## src/rtl/scalar_mult_ctrl.sv

```systemverilog
// Left-to-right double-and-add sequencer for Q = k*P.
// Owns the Q, P and scalar registers and drives a combinational point ALU
// that sits beside this block: A is always Q, B is always the latched P.
//
// state | meaning
// IDLE  | waiting for start; Q holds the last result
// SCAN  | skipping leading zero bits of k, loads Q=P at the MSB
// DBL   | Q <= 2Q for the current bit
// ADD   | Q <= Q + P for a set bit
// DONE  | one-cycle completion pulse
module scalar_mult_ctrl #(
  parameter int K_WIDTH = 4,
  parameter int PT_WIDTH = 12,
  parameter logic [PT_WIDTH-1:0] INF_PT = 12'h010
) (
  input  logic                clk,
  input  logic                rst,
  input  logic                start,
  input  logic [K_WIDTH-1:0]  k,
  input  logic [PT_WIDTH-1:0] p_in,
  input  logic [PT_WIDTH-1:0] alu_r,
  output logic [1:0]          alu_op,
  output logic [PT_WIDTH-1:0] alu_a,
  output logic [PT_WIDTH-1:0] alu_b,
  output logic                busy,
  output logic                done,
  output logic [PT_WIDTH-1:0] q_out
);

  localparam int IW = (K_WIDTH > 1) ? $clog2(K_WIDTH) : 1;
  localparam logic [IW-1:0] I_TOP = IW'(K_WIDTH - 1);

  typedef enum logic [2:0] {
    IDLE = 3'd0,
    SCAN = 3'd1,
    DBL  = 3'd2,
    ADD  = 3'd3,
    DONE = 3'd4
  } state_t;

  state_t              state, state_nxt;
  logic [K_WIDTH-1:0]  k_reg, k_nxt;
  logic [PT_WIDTH-1:0] p_reg, p_nxt;
  logic [PT_WIDTH-1:0] q_reg, q_nxt;
  logic [IW-1:0]       idx, idx_nxt;

  assign alu_a  = q_reg;
  assign alu_b  = p_reg;
  assign q_out  = q_reg;
  assign busy   = (state != IDLE);
  assign done   = (state == DONE);
  assign alu_op = (state == DBL) ? 2'b01 : 2'b00;

  // Register update; synchronous reset returns everything to IDLE defaults.
  always_ff @(posedge clk) begin
    if (rst) begin
      state <= IDLE;
      k_reg <= '0;
      p_reg <= '0;
      q_reg <= '0;
      idx   <= I_TOP;
    end else begin
      state <= state_nxt;
      k_reg <= k_nxt;
      p_reg <= p_nxt;
      q_reg <= q_nxt;
      idx   <= idx_nxt;
    end
  end

  // Next-state and datapath selection for one scalar bit per cycle.
  always_comb begin
    state_nxt = state;
    k_nxt     = k_reg;
    p_nxt     = p_reg;
    q_nxt     = q_reg;
    idx_nxt   = idx;
    unique case (state)
      IDLE: begin
        if (start) begin
          k_nxt     = k;
          p_nxt     = p_in;
          idx_nxt   = I_TOP;
          state_nxt = SCAN;
        end
      end
      SCAN: begin
        if (k_reg == '0) begin
          q_nxt     = INF_PT;
          state_nxt = DONE;
        end else if (k_reg[idx]) begin
          q_nxt = p_reg;
          if (idx == '0) begin
            state_nxt = DONE;
          end else begin
            idx_nxt   = idx - 1'b1;
            state_nxt = DBL;
          end
        end else begin
          idx_nxt = idx - 1'b1;
        end
      end
      DBL: begin
        q_nxt = alu_r;
        if (k_reg[idx]) begin
          state_nxt = ADD;
        end else if (idx == '0) begin
          state_nxt = DONE;
        end else begin
          idx_nxt = idx - 1'b1;
        end
      end
      ADD: begin
        q_nxt = alu_r;
        if (idx == '0) begin
          state_nxt = DONE;
        end else begin
          idx_nxt   = idx - 1'b1;
          state_nxt = DBL;
        end
      end
      DONE: begin
        state_nxt = IDLE;
      end
      default: begin
        state_nxt = IDLE;
      end
    endcase
  end

endmodule

```

## config.mk

```make
export PLATFORM = ihp-sg13g2
export DESIGN_NAME = scalar_mult_ctrl
export DESIGN_NICKNAME = d
export VERILOG_FILES = /design/src/rtl/scalar_mult_ctrl.sv
export SDC_FILE = /design/constraint.sdc
export NUM_CORES = 1
export LEC_CHECK = 0
export ABC_CLOCK_PERIOD_IN_PS = 1250
export BUFFER_PORTS_ARGS = -buffer_cell sg13g2_buf_1
export CAP_MARGIN = 20
export CORE_MARGIN = 20
export CORE_UTILIZATION = 45
export CTS_CLUSTER_DIAMETER = 200
export CTS_CLUSTER_SIZE = 4
export DETAILED_ROUTE_END_ITERATION = 10
export GPL_TIMING_DRIVEN = 0
export PLACE_DENSITY = 0.75
export RECOVER_POWER = 50
export SYNTH_ARGS = -nofsm -noshare
export SYNTH_HDL_FRONTEND = slang
export SYNTH_SLANG_ARGS = --single-unit
```

## constraint.sdc

```tcl
create_clock -name clk -period 1.25 [get_ports clk]
set_clock_uncertainty 0.15 [all_clocks]
set_input_delay 0.1875 -clock clk [delete_from_list [all_inputs] [get_ports clk]]
set_output_delay 0.1875 -clock clk [all_outputs]
set_load 0.01 [all_outputs]
```

==> results of run 1 <==
## critical path, delay by kind of cell (launching register included)
kind            cells  cell delay [ns]
mux                 2             0.41
compound gates      2             0.26
flops               1             0.21
buf+inv             2             0.15
## routing by layer
layer / up-vias / part of all wire / global-route usage
Metal3: 76 / 0.42 / 0.107
Metal2: 946 / 0.52 / 0.201
Metal1: 1088 / - / -
Metal5: - / 0 / 0
Metal4: 0 / 0.055 / 0.000578
## per-stage QoR
stage / hold WS (ns) / cell area, sq um / setup slack (ns) / TNS (ns)
after floorplan: 0.143 / 3780 / 0.0278 / 0
after global placement: 0.150 / 4270 / -0.0837 / -1.05
after detailed placement: 0.151 / 4380 / -0.374 / -7.59
after CTS: 0.0904 / 5110 / -0.0268 / -0.163
after global routing: 0.0945 / 5200 / -0.0943 / -1.39
final: 0.105 / 5200 / -0.0414 / -0.351
## cell families after synthesis
logic type | after synthesis
flip-flops | 33
other | 2
AND/OR/NAND/NOR | 87
buffers and inverters | 38
AO/OA/AOI/OAI | 52
multiplexers | 14
## layout make-up
class | count | area, sq um | area share
repair buffers | 119 | 1180 | 0.227
inverters | 6 | 32.7 | 0.00628
flip-flops and latches | 33 | 1630 | 0.313
clock buffers | 9 | 131 | 0.0251
clock inverters | 7 | 38.1 | 0.00733
tie cells | 34 | 247 | 0.0475
plain buffers | 30 | 328 | 0.0632
multi-input cells | 153 | 1610 | 0.311
## timing repair
| item | in CTS | in global routing |
|---|---|---|
| hold endpoints to repair | 16 | 0 |
| pin swaps | 15 | 8 |
| hold buffers | 16 | 0 |
| endpoints found under the setup margin | 36 | 27 |
| setup buffers | 16 | 4 |
| gates resized for setup | 41 | 8 |
## synthesized netlist by cell type (2+ instances only)
cell      count  area (sq um)
buf_8         4          94.3
inv_1         6          32.7
nor2b_1      16           145
dfrbpq_1     33          1620
buf_4         2          29.0
nand2_1      33           240
nor2_1        2          14.5
and2_1        3          27.2
buf_1        22           160
nor4_1        2          21.8
nand3_1       2          18.1
nand4_1      12           131
a21oi_1      34           308
nor4_2        2          43.5
o21ai_1      16           145
buf_2         4          36.3
mux2_1       11           200
nor3_1        6          54.4
mux2_2        2          39.9
## final timing paths
path | from | endpoint | slack (ns) | depth (start not counted)
worst min register to register | alu_b[2] | alu_b[2] | 0.16 | 2
worst max-delay path | idx[0] | alu_a[9] | -0.04 | 6
worst min-delay path | alu_r[3] | alu_a[3] | 0.11 | 4
worst max register to register | idx[0] | alu_a[9] | -0.04 | 6
## power by group
| group | switching [W] | internal (W) |
|---|---|---|
| Clock | 0.000270 | 0.000280 |
| Combinational | 0.000324 | 0.000373 |
| Sequential | 0.0000446 | 0.00154 |
==> results.md, run 1 <==
* Status: complete, but fails checks
* Failing checks: setup timing
* Tap cells at 0
* Detail Route Antenna Nets at 0
* First-pass GRT wire length at 13200 um
* Compound-Gate Fraction of Synth Area at 0.135
* Syn Area/Cell at 15.7 sq um
* Largest net degree at the start of global routing at 9
* Root Buffer: buf_4
* Simple-gate share of the synthesized area at 0.226
* Critical Path Sink Type: register
* Clock buffer depth at 2
* Mux share of post-synthesis cell area at 0.0784
* Routed len/inst at 23.0 um
* Core ar. at ~7300 sq um
* Die extent in x at about 130 um
* Synth warn at 1
* Worst IR Drop VDD at between 0.003 and 0.004 V
* WP data arrival at about 1.3 ns
* Cells after DPL at 341
* Layout area overhead at 46.8%
* Drt drc at 0
* Power density cells at 544 nW/um^2
* Via density at 5.40
* Hpwl dp at 6720 um
* Finished Layout Cells at 391
* Drt first pass iters at 4
* Max-fanout violation count at 0
* Number of fill cells at 360
* Number of global-route vias before repair at approximately 2100
* Final Util at 0.708
* Mapped cell area at ~3500 sq um
* Worst Path Max Fanout at 8
* Commonest non-fill, non-tap cell in the layout: buf_1
* Nets@finish at 417
* Max Fclk at 0.774 GHz
* Die area at 16600 sq um
* Detailed Route Iter0 Violations at ~140
* Most frequent cells in the layout: buf_1 (109), nand2_1 (33), tiehi (33)
* CTS clk-pin slew, worst paths at 0.05 ns
* Crit-path cells: mux4_1 -> o21ai_1 -> a21o_2 -> buf_8 -> buf_16 -> mux2_1
* Leak Pwr at about 170 nW
* I/O Buffers at a little under 70
* Num CTS Buffers at 9
* Crit-path max cell delay at 0.25 ns
* Setup crit start kind: register
* Total GRT Usage at 0.0742
* Largest family of logic cells by synthesized area: simple AND/OR/NAND/NOR gates
* # H-tree levels at 3
* CP Data Required Time at 1.21 ns
* Row cnt at 22
* Worst-Margin Slew at 0.192 ns
* Final worst slack at -0.0414 ns
* HP Class: input port to register
* Final setup viols at 13
* Flops & latches, synth at 33
* Max_cap viols at 0
* # diodes at 0
* Slew Limit Fails at 0
* Syn Inst Count at 226
* Fin crit share at 1.03
* RSZ-0062 raised after global routing: yes
* Max_slew headroom at 0.924
* CTS tree: built
* Post-synthesis xor/xnor area fraction at 0
* Worst path slowest cell: mux4_1
* Grt ovf at 0
* Worst skew pair latency at 0.23 ns
* RePlAce Congestion at 0.528
* Share of layout cells above drive strength 1 at 0.143
* Metal3 WL at approximately 3800 um
* Worst setup path category: register to register
* Metal2 WL at 4690 um
* Total wire length at 9000 um
* Pwr Total at 0.00283 W
* Die H at around 130 um
* Metal4 Routed Length at 493 um
* Initial Util at 0.482
* Hold Vio Cnt, Final at 0
* Predominant post-synthesis flop cell: dfrbpq_1
* Initial antenna violation count at 0
* Sequential fraction of the synthesis area at 0.456
* CTS Sinks at 33
* Via Count at 2110
* Final worst path period need at 1.29 ns
* Post-synth cell types at 33
* Top Ports at a little over 70
No activity file was read; power rests on OpenSTA's default activity.
==> run 2: changes to the inputs <==
--- a/config.mk
+++ b/config.mk
@@ -5,16 +5,15 @@
 export SDC_FILE = /design/constraint.sdc
 export NUM_CORES = 1
 export LEC_CHECK = 0
-export ABC_CLOCK_PERIOD_IN_PS = 1250
+export ABC_CLOCK_PERIOD_IN_PS = 1200
 export BUFFER_PORTS_ARGS = -buffer_cell sg13g2_buf_1
 export CAP_MARGIN = 20
-export CORE_MARGIN = 20
 export CORE_UTILIZATION = 45
 export CTS_CLUSTER_DIAMETER = 200
 export CTS_CLUSTER_SIZE = 4
 export DETAILED_ROUTE_END_ITERATION = 10
 export GPL_TIMING_DRIVEN = 0
-export PLACE_DENSITY = 0.75
+export PLACE_DENSITY = 0.72
 export RECOVER_POWER = 50
 export SYNTH_ARGS = -nofsm -noshare
 export SYNTH_HDL_FRONTEND = slang
==> constraint.sdc (replaced) <==
create_clock -name clk -period 1.2 [get_ports clk]
set_clock_uncertainty 0.15 [all_clocks]
set_input_delay 0.18 -clock clk [delete_from_list [all_inputs] [get_ports clk]]
set_output_delay 0.18 -clock clk [all_outputs]
set_load 0.01 [all_outputs]
==> results.md, run 2 (synthesized netlist as in run 1, its figures left out) <==
* Area of the multi-input gates at 1690 sq um (+4.4%)
* RSZ-0062 raised after global routing: yes
* Tap cells at 0 (unchanged)
* Cells after DPL at 341 (unchanged)
* Die extent in x at 124 um (-3.9%)
* Gate power share at 0.284 (+0.038)
* Worst skew pair latency at 0.22 ns (about the same)
* Failing checks: setup timing
* Drt drc at 0 (unchanged)
* Worst Path Max Fanout at 8 (unchanged)
* Worst path slowest cell: mux4_1
* Critical Path Sink Type: register
* Layout area overhead at 59.1%
* Fin crit share at 1.06 (+0.0274)
* CP Data Required Time at 1.15 ns (-0.06 ns)
* Commonest non-fill, non-tap cell in the layout: buf_1
* Sequential Area at 1630 sq um (+0.22%)
* Share of layout cells above drive strength 1 at 0.213 (+0.0696)
* Number of fill cells at 346 (-3.9%)
* Power density cells at 554 nW/um^2 (+1.8%)
* NetSw at 0.000713 W (+12%)
* Hold Vio Cnt, Final at 0 (unchanged)
* WP data arrival at 1.22 ns (-0.03 ns)
* Routed len/inst at 23.4 um (+1.7%)
* # diodes at 0 (unchanged)
* Die H at 124 um (-3.9%)
* Via density at 5.32 (-1.3%)
* Grt ovf at 0 (unchanged)
* Sw frac at 0.229 (+0.00314)
* Worst-Margin Slew at 0.188 ns (-0.00351 ns)
* Num CTS Buffers at 9 (unchanged)
* HP Class: input port to register
* Max Fclk at 0.786 GHz (+1.5%)
* Pint at 0.00241 W (+9.8%)
* Crit-path cells: mux4_1 -> o21ai_1 -> a21o_2 -> buf_8 -> buf_16 -> mux2_1
* Initial antenna violation count at 0 (unchanged)
* Final worst path period need at 1.27 ns (-0.0187 ns)
* Worst setup path category: register to register
* CTS Sinks at 33 (unchanged)
* Finished Layout Cells at 404 (+3.3%)
* Via Count at 2151 (+1.9%)
* Detail Route Antenna Nets at 0 (unchanged)
* Initial Util at 0.461 (-0.0210)
* Slew Limit Fails at 0 (unchanged)
* Die area at 15300 sq um (-7.6%)
* I/O Buffers at 68 (unchanged)
* CTS clk-pin slew, worst paths at 0.04 ns (about the same)
* Total wire length at 9460 um (+5.0%)
* Total GRT Usage at 0.0843 (+0.0101)
* Worst hold slack at 0.0968 ns (-0.00825 ns)
* Pre-CTS setup slack at -0.427 ns (-0.0524 ns)
* RePlAce Congestion at 0.526 (-0.47%)
* Final worst slack at -0.0726 ns (-0.0313 ns)
* Detailed Route Iter0 Violations at 149 (+9.6%)
* Row cnt at 23 (+4.5%)
* Status: complete, but fails checks
* Nets@finish at 430 (+3.1%)
* CTS tree: built
* Number of global-route vias before repair at 2133 (+3.4%)
* Leak Pwr at 176 nW (+4.2%)
* Root Buffer: buf_4
* Clock buffer depth at 2 (unchanged)
* Most frequent cells in the layout: buf_1 (113), tiehi (33), a21oi_1 (26), dfrbpq_1 (26), nand2_1 (19)
* Top Ports at 71 (unchanged)
* Setup crit start kind: register
* Core ar. at 7680 sq um (+4.5%)
* Largest net degree at the start of global routing at 9 (unchanged)
* Sequential group share of total power at 0.529 (-0.030)
* Max_slew headroom at 0.925 (+0.00140)
* Max-fanout violation count at 0 (unchanged)
* # H-tree levels at 3 (unchanged)
* First-pass GRT wire length at 14400 um (+8.9%)
* Hpwl dp at 6560 um (-2.3%)
* Clock power frac at 0.187 (-0.007)
* Max_cap viols at 0 (unchanged)
* Worst IR Drop VDD at 0.00614 V (+60%)
* Drt first pass iters at 4 (unchanged)
* Final setup viols at 15 (+2)
* Crit-path max cell delay at 0.24 ns (about the same)
[run 2: cell count changes in the layout (fill, tap and decap cells not counted), moves of 5 or more]
cell,previous run,this run
buf_16,2,8
nand2_2,1,15
nand2_1,33,19
a21oi_1,31,26
buf_4,16,11
a21oi_2,3,8
[run 2: area by class of cell]
| cell class | count | area share |
|---|---|---|
| buffer | 30 | 0.0741 |
| clock buffer | 9 | 0.0232 |
| clock inverter | 7 | 0.00676 |
| inverter | 6 | 0.00612 |
| multi-input combinational | 153 | 0.299 |
| sequential | 33 | 0.289 |
| tie | 34 | 0.0438 |
| timing repair buffer | 132 | 0.258 |
[run 2: path summary, 6_finish.rpt]
path,from,to,slack [ns],cells past startpoint
worst min register to register,k_reg[2],k_reg[2],0.17,2
worst max-delay path,idx[0],alu_a[9],-0.07,6
worst min-delay path,alu_r[3],alu_a[3],0.1,4
worst max register to register,idx[0],alu_a[9],-0.07,6
[run 2: metal layers]
layer,vias to the layer above,global-route usage,wire length (um),share of wire
Metal1,1116,-,-,-
Metal2,931,0.236,5030,0.53
Metal3,102,0.113,3680,0.39
Metal4,2,0.00584,738,0.078
Metal5,-,0,1,0.00011
[run 2: timing repair]
item | in CTS | in global routing
hold buffers | 16 | 0
resized for setup | 46 | 49
setup buffers | 22 | 11
hold endpoints to repair | 16 | 0
endpoints found under the setup margin | 36 | 36
pin swaps | 15 | 19
[run 2: worst max-delay path: cells and delay by family (launching register included)]
| family | cells | cell delay (ns) |
|---|---|---|
| buffers and inverters | 2 | 0.16 |
| multiplexers | 2 | 0.40 |
| flip-flops | 1 | 0.20 |
| AO/OA/AOI/OAI | 2 | 0.24 |
[run 2: metrics by stage]
stage	power [W]	instance area, sq um	TNS, ns	utilization
final	0.00312	5640	-0.704	0.734
after detailed placement	0.00220	4380	-9.25	0.570
after global placement	0.00216	4270	-2.51	0.556
after global routing	0.00325	5640	-1.84	0.734
after floorplan	0.00201	3780	-0.206	-
after CTS	0.00298	5230	-1.31	0.681
[run 2: power groups by stage]
stage / combinational, W / sequential (W) / clock, W
after floorplan: 0.000347 / 0.00167 / 0
after global placement: 0.000499 / 0.00166 / 0
after detailed placement: 0.000532 / 0.00166 / 0
after CTS: 0.000741 / 0.00165 / 0.000593
after global routing: 0.000949 / 0.00166 / 0.000646
final: 0.000886 / 0.00165 / 0.000584
==> run 3: changes to the inputs <==
--- a/config.mk
+++ b/config.mk
@@ -8,12 +8,15 @@
 export ABC_CLOCK_PERIOD_IN_PS = 1200
 export BUFFER_PORTS_ARGS = -buffer_cell sg13g2_buf_1
 export CAP_MARGIN = 20
-export CORE_UTILIZATION = 45
+export CELL_PAD_IN_SITES_DETAIL_PLACEMENT = 1
+export CELL_PAD_IN_SITES_GLOBAL_PLACEMENT = 2
+export CORE_UTILIZATION = 32
 export CTS_CLUSTER_DIAMETER = 200
 export CTS_CLUSTER_SIZE = 4
 export DETAILED_ROUTE_END_ITERATION = 10
 export GPL_TIMING_DRIVEN = 0
-export PLACE_DENSITY = 0.72
+export HOLD_SLACK_MARGIN = 0.02
+export PLACE_DENSITY_LB_ADDON = 0.1
 export RECOVER_POWER = 50
 export SYNTH_ARGS = -nofsm -noshare
 export SYNTH_HDL_FRONTEND = slang
==> results.md, run 3 (synthesized netlist as in run 1, its figures left out) <==
* # diodes at 0 (unchanged)
* Worst IR Drop VDD at 0.00413 V (-33%)
* Detail Route Antenna Nets at 0 (unchanged)
* Total GRT Usage at 0.0702 (-0.0141)
* RSZ-0062 raised after global routing: yes
* Number of global-route vias before repair at 2259 (+5.9%)
* # H-tree levels at 3 (unchanged)
* Grt ovf at 0 (unchanged)
* Power density cells at 557 nW/um^2 (+0.57%)
* Row cnt at 27 (+17%)
* Pre-CTS setup slack at -0.438 ns (-0.0113 ns)
* Worst skew pair latency at 0.23 ns (about the same)
* Top Ports at 71 (unchanged)
* Die extent in x at 140 um (+13%)
* Initial antenna violation count at 0 (unchanged)
* CTS tree: built
* Cell Area, Placed at 4380 sq um (unchanged)
* Metal4 Use GR at 0 (-0.00584)
* Crit-path max cell delay at 0.26 ns (+0.02 ns)
* Total wire length at 10000 um (+5.8%)
* CP delay by family, top: multiplexers
* NetSw at 0.000719 W (+0.76%)
* Setup TNS at -1.08 ns (-0.373 ns)
* Max_slew headroom at 0.918 (-0.00714)
* RePlAce Congestion at 0.498 (-5.3%)
* Nets@finish at 430 (unchanged)
* Layout area overhead at 57.3%
* Status: complete, but fails checks
* CP Data Required Time at 1.15 ns (about the same)
* Drt drc at 0 (unchanged)
* Gate power share at 0.277 (-0.007)
* Via Count at 2110 (-1.9%)
* WP data arrival at 1.25 ns (+0.03 ns)
* Sw frac at 0.232 (+0.00306)
* Routed len/inst at 24.8 um (+5.8%)
* CTS clk-pin slew, worst paths at 0.04 ns (about the same)
* Final Util at 0.522 (-0.212)
* GR Util Metal2 at 0.179 (-0.0570)
* Die area at 19700 sq um (+28%)
* Die H at 140 um (+13%)
* Metal3 Use GR at 0.110 (-0.00295)
* GRT busiest layer: Metal2
* Share of layout cells above drive strength 1 at 0.218 (+0.00495)
* Sequential group share of total power at 0.532 (+0.003)
* Worst path slowest cell: mux4_1
* Commonest non-fill, non-tap cell in the layout: buf_1
* Layout Cell Area excl Fill at 5570 sq um (-1.1%)
* Worst-Margin Slew at 0.206 ns (+0.0179 ns)
* Hold Vio Cnt, Final at 0 (unchanged)
* Clock power frac at 0.191 (+0.004)
* Detailed Route Iter0 Violations at 115 (-23%)
* Crit path launch: idx[0]
* Core ar. at 10700 sq um (+39%)
* Number of fill cells at 752 (+120%)
* CTS Sinks at 33 (unchanged)
* R2R Path End: state[0]
* Max_cap viols at 0 (unchanged)
* Cell count of the worst reg-to-reg path at 7 (+1)
* Crit-path cells: mux4_1 -> buf_2 -> buf_2 -> buf_8 -> nor4_2 -> a21oi_2 -> a21oi_2
* Root Buffer: buf_4
* Fin crit share at 1.08 (+0.0164)
* Cell depth of the worst setup path at 7 (+1)
* Drt first pass iters at 4 (unchanged)
* HP Class: input port to register
* Critical Path Sink Type: register
* I/O Buffers at 68 (unchanged)
* Area of the multi-input gates at 1680 sq um (-0.22%)
* Max Fclk at 0.774 GHz (-1.5%)
* Final setup viols at 18 (+3)
* Num CTS Buffers at 9 (unchanged)
* Sequential Area at 1630 sq um (unchanged)
* Largest net degree at the start of global routing at 9 (unchanged)
* Hpwl dp at 7240 um (+10%)
* Worst flop-to-flop path startpoint: idx[0]
* Final worst path period need at 1.29 ns (+0.0197 ns)
* Setup crit start kind: register
* Tap cells at 0 (unchanged)
* First-pass GRT wire length at 14900 um (+3.5%)
* Most frequent cells in the layout: buf_1 (108), tiehi (33), dfrbpq_1 (26)
* Bufs and invs on worst path at 3 (+1)
* Worst setup path category: register to register
* Slew Limit Fails at 0 (unchanged)
* Clock buffer depth at 2 (unchanged)
* Worst setup path end: state[0]
* Final worst slack at -0.0923 ns (-0.0197 ns)
* Leak Pwr at 319 nW (+82%)
* Worst Path Max Fanout at 4 (-4)
* Initial Util at 0.332 (-0.130)
* Via density at 5.22 (-1.9%)
* R2r setup slk at -0.09 ns (-0.02 ns)
* Pint at 0.00238 W (-0.96%)
* Failing checks: setup timing
* Max-fanout violation count at 0 (unchanged)
-- run 3: power by group through the flow --
stage          clock, W  combinational, W  sequential, W
6_report       0.000594          0.000860        0.00165
5_1_grt        0.000670          0.000930        0.00166
4_1_cts        0.000609          0.000781        0.00165
3_5_place_dp          0          0.000541        0.00167
3_3_place_gp          0          0.000511        0.00167
2_1_floorplan         0          0.000347        0.00167
-- run 3: metal layers --
layer | wire, um | share of wire
Metal4 | 110 | 0.011
Metal3 | 4340 | 0.43
Metal2 | 5550 | 0.56
Metal5 | 5 | 0.00050
-- run 3: final cells by class --
| type | count | area share |
|---|---|---|
| Clock inverter | 7 | 0.00684 |
| Inverter | 6 | 0.00619 |
| Tie cell | 34 | 0.0443 |
| Sequential cell | 33 | 0.292 |
| Timing Repair Buffer | 133 | 0.260 |
| Multi-Input combinational cell | 153 | 0.302 |
| Clock buffer | 9 | 0.0234 |
| Buffer | 29 | 0.0655 |
-- run 3: worst min-delay path by stage --
stage	start	end	slack [ns]	cells after the start
final	alu_r[3]	alu_a[3]	0.09	4
after floorplan	p_in[0]	alu_b[0]	0.14	2
after detailed placement	alu_b[3]	alu_b[3]	0.15	2
after CTS	alu_r[3]	alu_a[3]	0.08	4
after global routing	alu_r[3]	alu_a[3]	0.07	4
after global placement	alu_b[3]	alu_b[3]	0.15	2
-- run 3: worst reg2reg max path, stage delays in order (launching register included) --
cell      delay (ns)
dfrbpq_2        0.20
mux4_1          0.26
buf_2           0.10
buf_2           0.08
buf_8           0.08
nor4_2          0.15
a21oi_2         0.09
a21oi_2         0.06
-- run 3: per-stage QoR --
| step | power [W] | instances | hold WS, ns |
|---|---|---|---|
| 4_1_cts | 0.00304 | 395 | 0.0818 |
| 5_1_grt | 0.00326 | 404 | 0.0716 |
| 3_3_place_gp | 0.00218 | 326 | 0.149 |
| 6_report | 0.00310 | 404 | 0.0871 |
| 2_1_floorplan | 0.00201 | 258 | 0.136 |
| 3_5_place_dp | 0.00221 | 341 | 0.149 |
-- run 3: timing repair --
action	CTS	global route
setup buffers	25	11
pin swaps	18	17
hold buffers	16	0
endpoints found under the hold margin	16	0
gates resized for setup	59	33
endpoints found under the setup margin	36	33
